**src/rtl/exec_sequencer.sv**
```systemverilog
// exec_sequencer: four-state instruction sequencer (IDLE -> DECODE -> EXECUTE
// -> WRITEBACK) that hands one instruction at a time to a decode/ALU/regfile
// datapath. Only ADD and ADDI are supported; any other opcode is dropped with
// an illegal pulse.
//
// Build option:
//   EXEC_SEQ_PERF_EN  defined   -> retired_cnt counts retire pulses (wraps)
//                     undefined -> retired_cnt is tied to zero, no counter flops
//
// State table
//   state       | meaning
//   ------------+------------------------------------------------------------
//   S_IDLE      | waiting for an instruction, instr_ready high
//   S_DECODE    | ir holds the instruction; opcode checked, operand selects set
//   S_EXECUTE   | one cycle for the ALU to settle
//   S_WRITEBACK | register write and retire on exit
//
// The reg_write / retire / illegal pulses are decoded from the current state
// and stall: they must appear in the cycle the state is actually left, which
// a stall can postpone, so they cannot be precomputed a cycle early.

module exec_sequencer #(
   parameter int DATA_W = 32,
   parameter int CNT_W  = 16
) (
   input  logic              clk,
   input  logic              rst_n,
   input  logic              instr_valid,
   input  logic [DATA_W-1:0] instr,
   output logic              instr_ready,
   input  logic              stall,
   output logic [DATA_W-1:0] ir,
   output logic              alu_src,
   output logic [1:0]        alu_op,
   output logic [4:0]        wr_reg,
   output logic              reg_write,
   output logic              retire,
   output logic              illegal,
   output logic              busy,
   output logic [CNT_W-1:0]  retired_cnt
);

   typedef enum logic [1:0] {
      S_IDLE      = 2'd0,
      S_DECODE    = 2'd1,
      S_EXECUTE   = 2'd2,
      S_WRITEBACK = 2'd3
   } state_t;

   localparam logic [5:0] OP_ADD  = 6'b000000;
   localparam logic [5:0] OP_ADDI = 6'b001000;

   localparam logic [1:0] ALU_OP_ADD  = 2'b10;
   localparam logic [1:0] ALU_OP_ADDI = 2'b00;

   state_t     state;
   logic [5:0] opcode;
   logic [4:0] fld_rt;
   logic [4:0] fld_rd;
   logic       op_legal;

   assign opcode = ir[31:26];
   assign fld_rt = ir[20:16];
   assign fld_rd = ir[15:11];

   assign op_legal = (opcode == OP_ADD) || (opcode == OP_ADDI);

   // Handshake and exit pulses decoded from the current state.
   assign instr_ready = (state == S_IDLE);
   assign illegal     = (state == S_DECODE) && !stall && !op_legal;
   assign retire      = (state == S_WRITEBACK) && !stall;
   // Register 0 is never written; the instruction still retires.
   assign reg_write   = retire && (wr_reg != 5'd0);

   // Sequencer FSM with registered instruction, operand selects and busy.
   always_ff @(posedge clk or negedge rst_n) begin
      if (!rst_n) begin
         state   <= S_IDLE;
         ir      <= '0;
         alu_src <= 1'b0;
         alu_op  <= 2'b00;
         wr_reg  <= 5'd0;
         busy    <= 1'b0;
      end else begin
         unique case (state)
            S_IDLE: begin
               // stall is deliberately not looked at here
               if (instr_valid) begin
                  ir    <= instr;
                  state <= S_DECODE;
                  busy  <= 1'b1;
               end
            end
            S_DECODE: begin
               if (!stall) begin
                  if (opcode == OP_ADD) begin
                     alu_src <= 1'b0;
                     alu_op  <= ALU_OP_ADD;
                     wr_reg  <= fld_rd;
                     state   <= S_EXECUTE;
                  end else if (opcode == OP_ADDI) begin
                     alu_src <= 1'b1;
                     alu_op  <= ALU_OP_ADDI;
                     wr_reg  <= fld_rt;
                     state   <= S_EXECUTE;
                  end else begin
                     // dropped: operand selects keep their previous values
                     state <= S_IDLE;
                     busy  <= 1'b0;
                  end
               end
            end
            S_EXECUTE: begin
               if (!stall) begin
                  state <= S_WRITEBACK;
               end
            end
            S_WRITEBACK: begin
               if (!stall) begin
                  state <= S_IDLE;
                  busy  <= 1'b0;
               end
            end
            default: begin
               state <= S_IDLE;
               busy  <= 1'b0;
            end
         endcase
      end
   end

`ifdef EXEC_SEQ_PERF_EN
   logic [CNT_W-1:0] retire_count;

   // Retired-instruction counter; wraps naturally at 2^CNT_W.
   always_ff @(posedge clk or negedge rst_n) begin
      if (!rst_n) begin
         retire_count <= '0;
      end else if (retire) begin
         retire_count <= retire_count + 1'b1;
      end
   end

   assign retired_cnt = retire_count;
`else
   assign retired_cnt = '0;
`endif

endmodule

```
**config.mk**
```make
export PLATFORM = ihp-sg13g2
export DESIGN_NAME = exec_sequencer
export DESIGN_NICKNAME = d
export VERILOG_FILES = /design/src/rtl/exec_sequencer.sv
export SDC_FILE = /design/constraint.sdc
export NUM_CORES = 1
export LEC_CHECK = 0
export BUFFER_PORTS_ARGS = -buffer_cell sg13g2_buf_2
export CAP_MARGIN = 40
export CORE_ASPECT_RATIO = 0.9
export CORE_MARGIN = 22
export CORE_UTILIZATION = 47
export DETAILED_ROUTE_END_ITERATION = 16
export PLACE_DENSITY = 0.8
export SETUP_SLACK_MARGIN = 0.02
export SKIP_CTS_REPAIR_TIMING = 1
export SYNTH_ARGS = -nofsm -noshare
export SYNTH_HDL_FRONTEND = slang
export SYNTH_SLANG_ARGS = --single-unit
export TNS_END_PERCENT = 20
```
**constraint.sdc**
```tcl
create_clock -name clk -period 1.2 [get_ports clk]
set_clock_uncertainty 0.2 [all_clocks]
set_input_delay 0.06 -clock clk [delete_from_list [all_inputs] [get_ports clk]]
set_output_delay 0.06 -clock clk [all_outputs]
set_load 0.05 [all_outputs]
```
Yosys cells after proc, flatten, opt, wreduce, memory -nomap -nowiden
Cells that the tools add are included.
{"block": "totals", "register_bits": 43, "latch_bits": 0, "mem_bits_rw": 0, "rom_bits": 0, "wordCells": 52, "mem_count": 0}
{"block": "classes", "add_sub_neg": 0, "n_mul": 0, "div": 0, "order_cmp": 0, "n_eq_ne": 10, "shifts": 0, "muxes": 19, "n_bitwise": 1, "reduce_logical": 16}
{"op": "2-bit two-way mux", "n": 8}
{"op": "2-bit != test (second input constant)", "n": 6}
{"op": "5-bit two-way mux", "n": 2}
{"op": "2-bit case mux with 4 select lines", "n": 1}
{"op": "1-bit two-way mux", "n": 7}
{"op": "6-bit by 4-bit == test with 1-bit output (second input constant)", "n": 1}
{"op": "6-bit logical NOT", "n": 1}
{"op": "6-bit AND reduction", "n": 1}
{"op": "5-bit nonzero test", "n": 1}
{"op": "2-bit == test (second input constant)", "n": 2}
{"op": "1-bit logical AND", "n": 4}
{"op": "4-bit AND reduction", "n": 1}
{"op": "1-bit case mux with 3 select lines", "n": 1}
{"op": "3-bit AND reduction", "n": 1}
{"op": "3-bit nonzero test", "n": 1}
{"op": "2-bit by 1-bit == test with 1-bit output (second input constant)", "n": 1}
{"op": "1-bit logical NOT", "n": 2}
{"op": "2-bit logical NOT", "n": 1}
{"op": "2-bit AND reduction", "n": 1}
{"op": "2-bit nonzero test", "n": 1}
{"op": "1-bit logical OR", "n": 1}
{"op": "1-bit NOT", "n": 1}

Longest topological paths before layout
Gate-level depths: netlist of the first run.
{"block": "logic_depth", "ltp_word": 5, "depth_mapped": 5, "ltp_nobuf": 3}

Worst setup path after synthesis of the first run
OpenSTA, ideal clock, no wires.
{"block": "synth_path", "path_type": "register to register", "startpoint": "register ir[26]", "endpoint": "register wr_reg[0]", "setup_time_ps": 121, "arrival_ps": 876, "path_slack_ps": 3, "stages_incl_launch_ff": 5, "synth_period_minus_slack_ps": 1197, "cell_sequence": "dfrbpq_1 > nor4_2 > nand4_1 > buf_4 > mux2_1"}
{"block": "synth_between", "elab_chain_len": 3, "word_cells_on_any_way": 5, "classes_between": "1 x eq/ne; 1 x mux; 3 x reduce/logical"}
{"element": "start: declaration", "line": "32", "text": "output logic [DATA_W-1:0] ir,"}
{"element": "start signal: assignment", "line": "89", "text": "ir <= instr;"}
{"element": "6-bit by 4-bit == test with 1-bit output or 6-bit logical NOT (tied branches)", "line": "101, 96"}
{"element": "2-bit nonzero test (no line)"}
{"element": "3-bit AND reduction (no line)"}
{"element": "end signal: assignment", "line": "99", "text": "wr_reg <= fld_rd;"}
{"element": "end signal: assignment", "line": "104", "text": "wr_reg <= fld_rt;"}
{"element": "end: declaration", "line": "35", "text": "output logic [4:0] wr_reg,"}
Several ways; a longest one is shown, not always the timed one.
A chain may end at the register's enable or synchronous reset.

Final worst setup path of the first run
{"block": "layout_path", "startpoint": "register state[1]", "endpoint": "register state[0]"}
{"block": "layout_between", "elab_chain_len": 3, "word_cells_on_any_way": 10, "classes_between": "7 x eq/ne; 1 x mux; 2 x reduce/logical"}
{"element": "start: declaration", "line": "56", "text": "state_t state;"}
{"element": "start signal: assignment", "line": "78", "text": "state <= S_IDLE;"}
{"element": "start signal: assignment", "line": "90", "text": "state <= S_DECODE;"}
{"element": "start signal: assignment", "line": "100", "text": "state <= S_EXECUTE;"}
{"element": "2-bit == test, or another cell as far along", "line": "85", "text": "unique case (state)"}
{"element": "2-bit != test (no line)"}
{"element": "4-bit AND reduction (no line)"}
Several ways; a longest one is shown, not always the timed one.

==> results of run 1 <==
## per-layer routing
layer	global-route usage, %	wire (um)	vias up
Metal5	0	0	-
Metal4	0	86	0
Metal3	9.43	3360	16
Metal2	15.2	4500	619
Metal1	-	-	732
## cells by family after synthesis
family                 count (synthesis)  share of synthesized area, %
AND/OR/NAND/NOR                       14                          4.14
flip-flops                            42                          61.8
AO/OA/AOI/OAI                          6                          1.69
multiplexers                          44                          24.0
other                                  1                         0.218
buffers and inverters                 27                          8.07
## cell usage in the layout (no fill, tap or decap), drive strengths merged
cell type,n
buf,103
mux2,44
dfrbpq,42
dlygate4sd3,35
tielo,17
inv,10
o21ai,4
nor2,2
nand2b,2
nor2b,2
nand2,2
nand4,2
nor4,2
and2,2
a21oi,1
a22oi,1
## worst register-to-register path, delay by kind of cell (launching register included)
family,cells,stage delay [ns]
flip-flops,1,0.21
AO/OA/AOI/OAI,2,0.18
buffers and inverters,1,0.39
AND/OR/NAND/NOR,1,0.04
## final timing paths
check / from / to / cells past startpoint
worst max-delay path: state[1] / state[0] / 4
worst min-delay path: stall / state[0] / 2
worst max register to register: state[1] / state[0] / 4
worst min register to register: ir[8] / ir[8] / 1
max in group asynchronous: rst_n / wr_reg[4] / 4
min in group asynchronous: rst_n / ir[26] / 3
## area by class of cell
| class | instances | area [um2] |
|---|---|---|
| clock buffer | 9 | 131 |
| clock inverter | 6 | 32.7 |
| fill | 257 | 1820 |
| inverter | 4 | 23.6 |
| multi-input combinational | 64 | 1000 |
| sequential | 42 | 2060 |
| tie | 17 | 123 |
| timing repair buffer | 129 | 1480 |
## metrics by stage
stage / instances / setup slack (ns) / utilization (%) / hold WS [ns]
floorplan: 150 / 0.0114 / - / -0.0588
global placement: 221 / 0.0727 / 61.3 / 0.0284
detailed placement: 221 / 0.0463 / 61.3 / 0.0470
CTS: 236 / -0.0164 / 63.8 / -0.193
global route: 271 / -0.00415 / 72.8 / -0.208
finish: 271 / 0.0606 / 72.8 / -0.196
## report_power, final
| group | switching, mW | total [mW] | internal [mW] |
|---|---|---|---|
| clock | 0.307 | 0.597 | 0.290 |
| combinational | 1.09 | 1.77 | 0.679 |
| sequential | 0.205 | 2.67 | 2.46 |
==> reports/qor.yml, run 1 <==
status: "finished, violations left"
violations: "negative hold slack"
first_global_vias: 1362
cpMaxStageDelayCell: "dlygate4sd3_1"
seq_area_frac_synth_pct: 61.8
clk_latency_ns: 0.22
die_y_um: 124
critPathKind: "register to register"
taps: 0
critPathLaunchType: "register"
drt_first_pass_iters: 4
grt_pass1_wl_um: 10300
max_freq_mhz: 878
cp_data_arrival_time_ns: 1.05
die_x_um: 133
fanout_violations: 0
clockBufferDepth: 2
synth_area_um2: 3330
cp_common_cell: "o21ai_1"
cp-end-kind: "register"
crit_fanout: 4
fin_area_um2: 4860
cp.required_ns: 1.11
clock_sinks: 42
largest_register_ffs: 32
cts_inserted_buffers: 9
synth.area.top_cells: "dfrbpq_1 62%, mux2_1 23%, buf_1 3.7%"
setup_tns_ns: 0
cts_tree: "done"
dieArea_um2: 16400
avgSynthCellArea_um2: 24.8
overflow: 0
diodes: 0
cp_slowest_stage_delay_ns: 0.39
drc: 0
ys.flop_type: "dfrbpq_1"
period_needed_ns: 1.14
grt_max_degree: 9
wl_per_cell_um: 29.3
cap_violations: 0
period_share_pct: 95.0
setup_viol: 0
reg2reg_slack_ns: 0.06
cts-root-buf: "buf_4"
drv_slew: 0
dp_hpwl_um: 5780
max-vdd-ir-drop_mv: 9.19
tightestPinTransition_ns: 0.225
fin_hold_ws_ns: -0.196
io_pins: 97
cp.buffers_inverters: 1
grt_use_total_pct: 6.00
initial_core_util_pct: 49.8
ant_nets: 0
netlist.area_leader.share_pct: 61.8
synthDistinctLibCells: 19
syn_inst: 134
viasPerCell: 5.04
core-area_um2: 6680
vias: 1367
slew_headroom_pct: 91.0
p_per_area_nw_per_um2: 1040
placed_cell_area_um2: 4100
floorplan.rows: 20
clk_pin_slew_worst_paths_ns: 0.04
synth.most_common_cell: "mux2_1"
port_buffers: 79
fin_total_pwr_mw: 5.04
drt_iter0_markers: 33
nets: 303
hp-class: "input pin to register"
leakage_nw: 163
antenna_found_initial: 0
wirelength_um: 7940
path_delay_family: "buffers and inverters"
synth_seq_cells: 42
rsz0062_at_grt: "yes"
path_cells: "nor2b_2, dlygate4sd3_1, o21ai_1, o21ai_1"
area_delta_synth_final_pct: 46.1
ys_warn_count: 1
yosys-top-cells-count: "43 x mux2_1, 42 x dfrbpq_1, 17 x buf_1"
synth_largest_area_cell: "dfrbpq_1"
place.gp.congestion: 0.575
cts_max_level: 3
drive_gt1_share_pct: 39.1
hold_viol_final: 2
No activity file was read; power rests on OpenSTA's default activity.
==> inputs of run 2 (changes only) <==
- SETUP_SLACK_MARGIN: 0.02 -> 0.4
==> reports/qor.yml, run 2 (synthesized netlist as in run 1, its figures left out) <==
hold_viol_final: 0
highest_layer: "Metal4"
place.gp.congestion: 0.586
floorplan.rows: 20
core-area_um2: 6680
drt_iter0_markers: 41
setup_tns_ns: 0
slew_headroom_pct: 92.2
cp_data_arrival_time_ns: 0.90
worstReg2RegEnd: "alu_op[1]"
cts_inserted_buffers: 9
period_needed_ns: 1.16
clk_latency_ns: 0.23
vias: 1375
rr_worst_depth: 4
path_depth: 6
cp_slowest_stage_delay_ns: 0.41
wl_per_cell_um: 28.7
fin_total_pwr_mw: 5.13
final_common_cell: "buf_2"
tightestPinTransition_ns: 0.196
fin_area_um2: 5070
hp-class: "input pin to register"
clk_pin_slew_worst_paths_ns: 0.05
drc: 0
viasPerCell: 4.86
status: "complete, no violations"
critPathLaunchType: "input pin"
clock_sinks: 42
wl_metal4_um: 73
max_freq_mhz: 861
cts_max_level: 3
fanout_violations: 0
wl_metal2_um: 4390
area_delta_synth_final_pct: 52.4
clockBufferDepth: 2
switchingPower_mw: 1.63
nets: 315
dp_hpwl_um: 5830
drive_gt1_share_pct: 40.6
clkPwrFrac_pct: 11.8
cp.required_ns: 0.94
r2r_start: "ir[26]"
drt_first_pass_iters: 4
crit_fanout: 3
first_global_vias: 1426
grt_use_total_pct: 5.95
wirelength_um: 8120
largest_register_ffs: 32
leakage_nw: 153
die_x_um: 133
die_y_um: 124
path_cells: "buf_2, dlygate4sd3_1, nor2b_2, nand2_1, a21oi_2, buf_8"
overflow: 0
cp.buffers_inverters: 3
dieArea_um2: 16400
initial_core_util_pct: 49.8
power.internal_mw: 3.50
p_comb_share_pct: 36.2
layout_common_cells: "79 x buf_2, 43 x mux2_1, 35 x dlygate4sd3_1, 34 x dfrbpq_1, 19 x buf_1"
taps: 0
startpoint: "stall"
period_share_pct: 96.8
crit_end: "illegal"
setup_viol: 0
cts-root-buf: "buf_4"
path_delay_family: "buffers and inverters"
drv_slew: 0
grt_pass1_wl_um: 10200
n_fill_cell: 252
cts_tree: "done"
critPathKind: "input pin to output pin"
swShare_pct: 31.8
p_per_area_nw_per_um2: 1010
max-vdd-ir-drop_mv: 6.25
antenna_found_initial: 0
ant_nets: 0
port_buffers: 79
rsz0062_at_grt: "yes"
cpMaxStageDelayCell: "dlygate4sd3_1"
diodes: 0
grt_max_degree: 9
power_frac_seq_pct: 52.0
cp-end-kind: "output pin"
cap_violations: 0
wl_metal3_um: 3650
reg2reg_slack_ns: 0.06
placed_cell_area_um2: 4100
io_pins: 97
==> run 2: cell types whose count changed in the layout (fill, tap and decap cells not counted), moves of 3 or more <==
cell	delta
buf_1	+12
buf_16	+3
dfrbpq_1	-4
buf_4	-3
dfrbpq_2	+4
==> run 2: area by class of cell <==
| cell class | count | area (um2) | area share, % |
|---|---|---|---|
| Inverter | 4 | 25.4 | 0.501 |
| Sequential cell | 42 | 2070 | 40.9 |
| Timing Repair Buffer | 141 | 1660 | 32.8 |
| Tie cell | 17 | 123 | 2.43 |
| Clock inverter | 6 | 32.7 | 0.644 |
| Multi-Input combinational cell | 64 | 1030 | 20.2 |
| Clock buffer | 9 | 131 | 2.58 |
==> run 2: worst min path at each step <==
| stage | slack, ns | depth (start not counted) | startpoint | endpoint |
|---|---|---|---|---|
| final | 0.008 | 5 | stall | busy |
| after global placement | 0.03 | 2 | stall | state[0] |
| after floorplan | -0.06 | 1 | stall | state[0] |
| after CTS | -0.21 | 2 | stall | state[0] |
| after detailed placement | 0.03 | 2 | stall | state[0] |
| after global routing | -0.006 | 5 | stall | busy |
==> run 2: routing by layer <==
metal / vias to the layer above / track usage (%)
Metal5: - / 0
Metal4: 0 / 0
Metal3: 11 / 10.5
Metal2: 608 / 13.5
Metal1: 756 / -
==> run 2: through the flow <==
| stage | cells | setup slack [ns] | hold WS, ns | util [%] |
|---|---|---|---|---|
| finish | 283 | 0.0387 | 0.00832 | 76.0 |
| detailed placement | 224 | 0.0719 | 0.0310 | 61.4 |
| global placement | 224 | 0.103 | 0.0279 | 61.4 |
| CTS | 239 | 0.00758 | -0.214 | 63.8 |
| global route | 283 | 0.0103 | -0.00588 | 76.0 |
| floorplan | 150 | 0.0886 | -0.0588 | - |
==> run 2: worst register-to-register path, delay by kind of cell (launching register included) <==
kind | cells | stage delay (ns)
and+or+nand+nor | 2 | 0.35
muxes | 1 | 0.15
buffers and inverters | 1 | 0.14
DFF | 1 | 0.19
==> run 2: power by group through the flow <==
stage                     Clock (mW)  Combinational [mW]  Sequential [mW]
after CTS                      0.621                1.69             2.67
after global routing           0.675                1.94             2.71
final                          0.604                1.86             2.67
after floorplan                    0               0.538             3.34
after detailed placement           0                1.69             2.69
after global placement             0                1.67             2.68
==> inputs of run 3 (changes only) <==
==> constraint.sdc (replaced) <==
create_clock -name clk -period 1.2 [get_ports clk]
set_clock_uncertainty 0.2 [all_clocks]
set_input_delay 0 -clock clk [delete_from_list [all_inputs] [get_ports clk]]
set_output_delay 0 -clock clk [all_outputs]
set_load 0.05 [all_outputs]
==> reports/qor.yml, run 3 (synthesized netlist as in run 1, its figures left out) <==
diodes: 0
cp_slowest_stage_delay_ns: 0.20
drv_slew: 0
clk_pin_slew_worst_paths_ns: 0.04
utilization_pct: 75.7
violations: "negative hold slack"
drc: 0
final_common_cell: "buf_2"
first_global_vias: 1422
fanout_violations: 0
cap_violations: 0
drt_iter0_markers: 67
swShare_pct: 32.1
wl_per_cell_um: 30.1
cts-root-buf: "buf_4"
antenna_found_initial: 0
cts_inserted_buffers: 9
vias: 1440
p_comb_share_pct: 36.1
grt_use_total_pct: 5.98
cp.required_ns: 1.09
hold_viol_final: 2
io_pins: 97
max_freq_mhz: 915
power_frac_seq_pct: 52.2
hp-class: "input pin to register"
drt_first_pass_iters: 4
cp.buffers_inverters: 2
overflow: 0
viasPerCell: 5.05
setup_tns_ns: 0
ant_nets: 0
floorplan.rows: 20
nets: 317
rsz0062_at_grt: "yes"
taps: 0
clockBufferDepth: 2
cp_data_arrival_time_ns: 0.99
die_y_um: 124
dieArea_um2: 16400
leakage_nw: 151
wirelength_um: 8570
critPathKind: "register to register"
port_buffers: 79
grt_pass1_wl_um: 10300
p_per_area_nw_per_um2: 1020
area_delta_synth_final_pct: 52.0
path_cells: "nor4_2, nand4_1, buf_4, buf_1, o21ai_1"
cts_tree: "done"
crit_fanout: 8
grt_max_degree: 9
power.internal_mw: 3.49
place.gp.congestion: 0.589
slew_headroom_pct: 91.9
layout_common_cells: "80 x buf_2, 43 x mux2_1, 34 x dfrbpq_1, 34 x dlygate4sd3_1, 20 x buf_1"
clkPwrFrac_pct: 11.7
tightestPinTransition_ns: 0.203
status: "finished, violations left"
cpMaxStageDelayCell: "dfrbpq_2"
dp_hpwl_um: 5870
period_needed_ns: 1.09
switchingPower_mw: 1.65
max-vdd-ir-drop_mv: 7.23
path_delay_family: "simple AND/OR/NAND/NOR gates"
die_x_um: 133
period_share_pct: 91.0
core-area_um2: 6680
clk_latency_ns: 0.23
largest_register_ffs: 32
setup_viol: 0
critPathLaunchType: "register"
drive_gt1_share_pct: 40.7
cts_max_level: 3
initial_core_util_pct: 49.8
cp-end-kind: "register"
clock_sinks: 42
fin_hold_ws_ns: -0.242
[run 3: changes by cell type in the layout (fill, tap and decap cells not counted), sizes merged]
| cell | before | now |
|---|---|---|
| dlygate4sd3 | 35 | 34 |
| buf | 115 | 118 |
[run 3: metal layers]
| layer | vias to the layer above | wire, um | GRT usage, % |
|---|---|---|---|
| Metal2 | 659 | 4680 | 13.2 |
| Metal4 | 0 | 152 | 0 |
| Metal1 | 761 | - | - |
| Metal5 | - | 0 | 0 |
| Metal3 | 20 | 3740 | 10.9 |
[run 3: final cells by class]
type / count / area [um2]
Inverter: 4 / 27.2
Timing Repair Buffer: 143 / 1650
Fill cell: 262 / 1620
Tie cell: 17 / 123
Sequential cell: 42 / 2070
Clock buffer: 9 / 131
Multi-Input combinational cell: 64 / 1030
Clock inverter: 6 / 32.7
[run 3: final timing paths]
check | endpoint | from | slack, ns | cells past startpoint
setup / recovery | state[1] | ir[26] | 0.11 | 5
hold / removal | state[0] | stall | -0.24 | 2
setup reg to reg | state[1] | ir[26] | 0.11 | 5
hold reg to reg | ir[7] | ir[7] | 0.12 | 1
max in group asynchronous | ir[4] | rst_n | 0.23 | 4
min in group asynchronous | state[1] | rst_n | 0.25 | 2
[run 3: power groups by stage]
stage               combinational, mW  sequential [mW]  clock, mW
floorplan                       0.538             3.34          0
global placement                 1.67             2.68          0
detailed placement               1.69             2.69          0
CTS                              1.68             2.67      0.619
global route                     1.94             2.73      0.669
finish                           1.86             2.68      0.602
[run 3: through the flow]
stage,cell area (um2),cells,power (mW),setup slack [ns],hold slack (ns)
2_1_floorplan,3460,150,3.87,0.0886,-0.119
3_3_place_gp,4090,223,4.35,0.102,-0.0291
3_5_place_dp,4090,223,4.37,0.0669,-0.0231
4_1_cts,4250,238,4.97,0.0570,-0.248
5_1_grt,5060,285,5.34,0.0387,-0.248
6_report,5060,285,5.14,0.108,-0.242
[run 3: worst register-to-register path, stage delays in order (launching register included)]
cell	delay [ns]
dfrbpq_2	0.20
nor4_2	0.17
nand4_1	0.14
buf_4	0.13
buf_1	0.08
o21ai_1	0.05
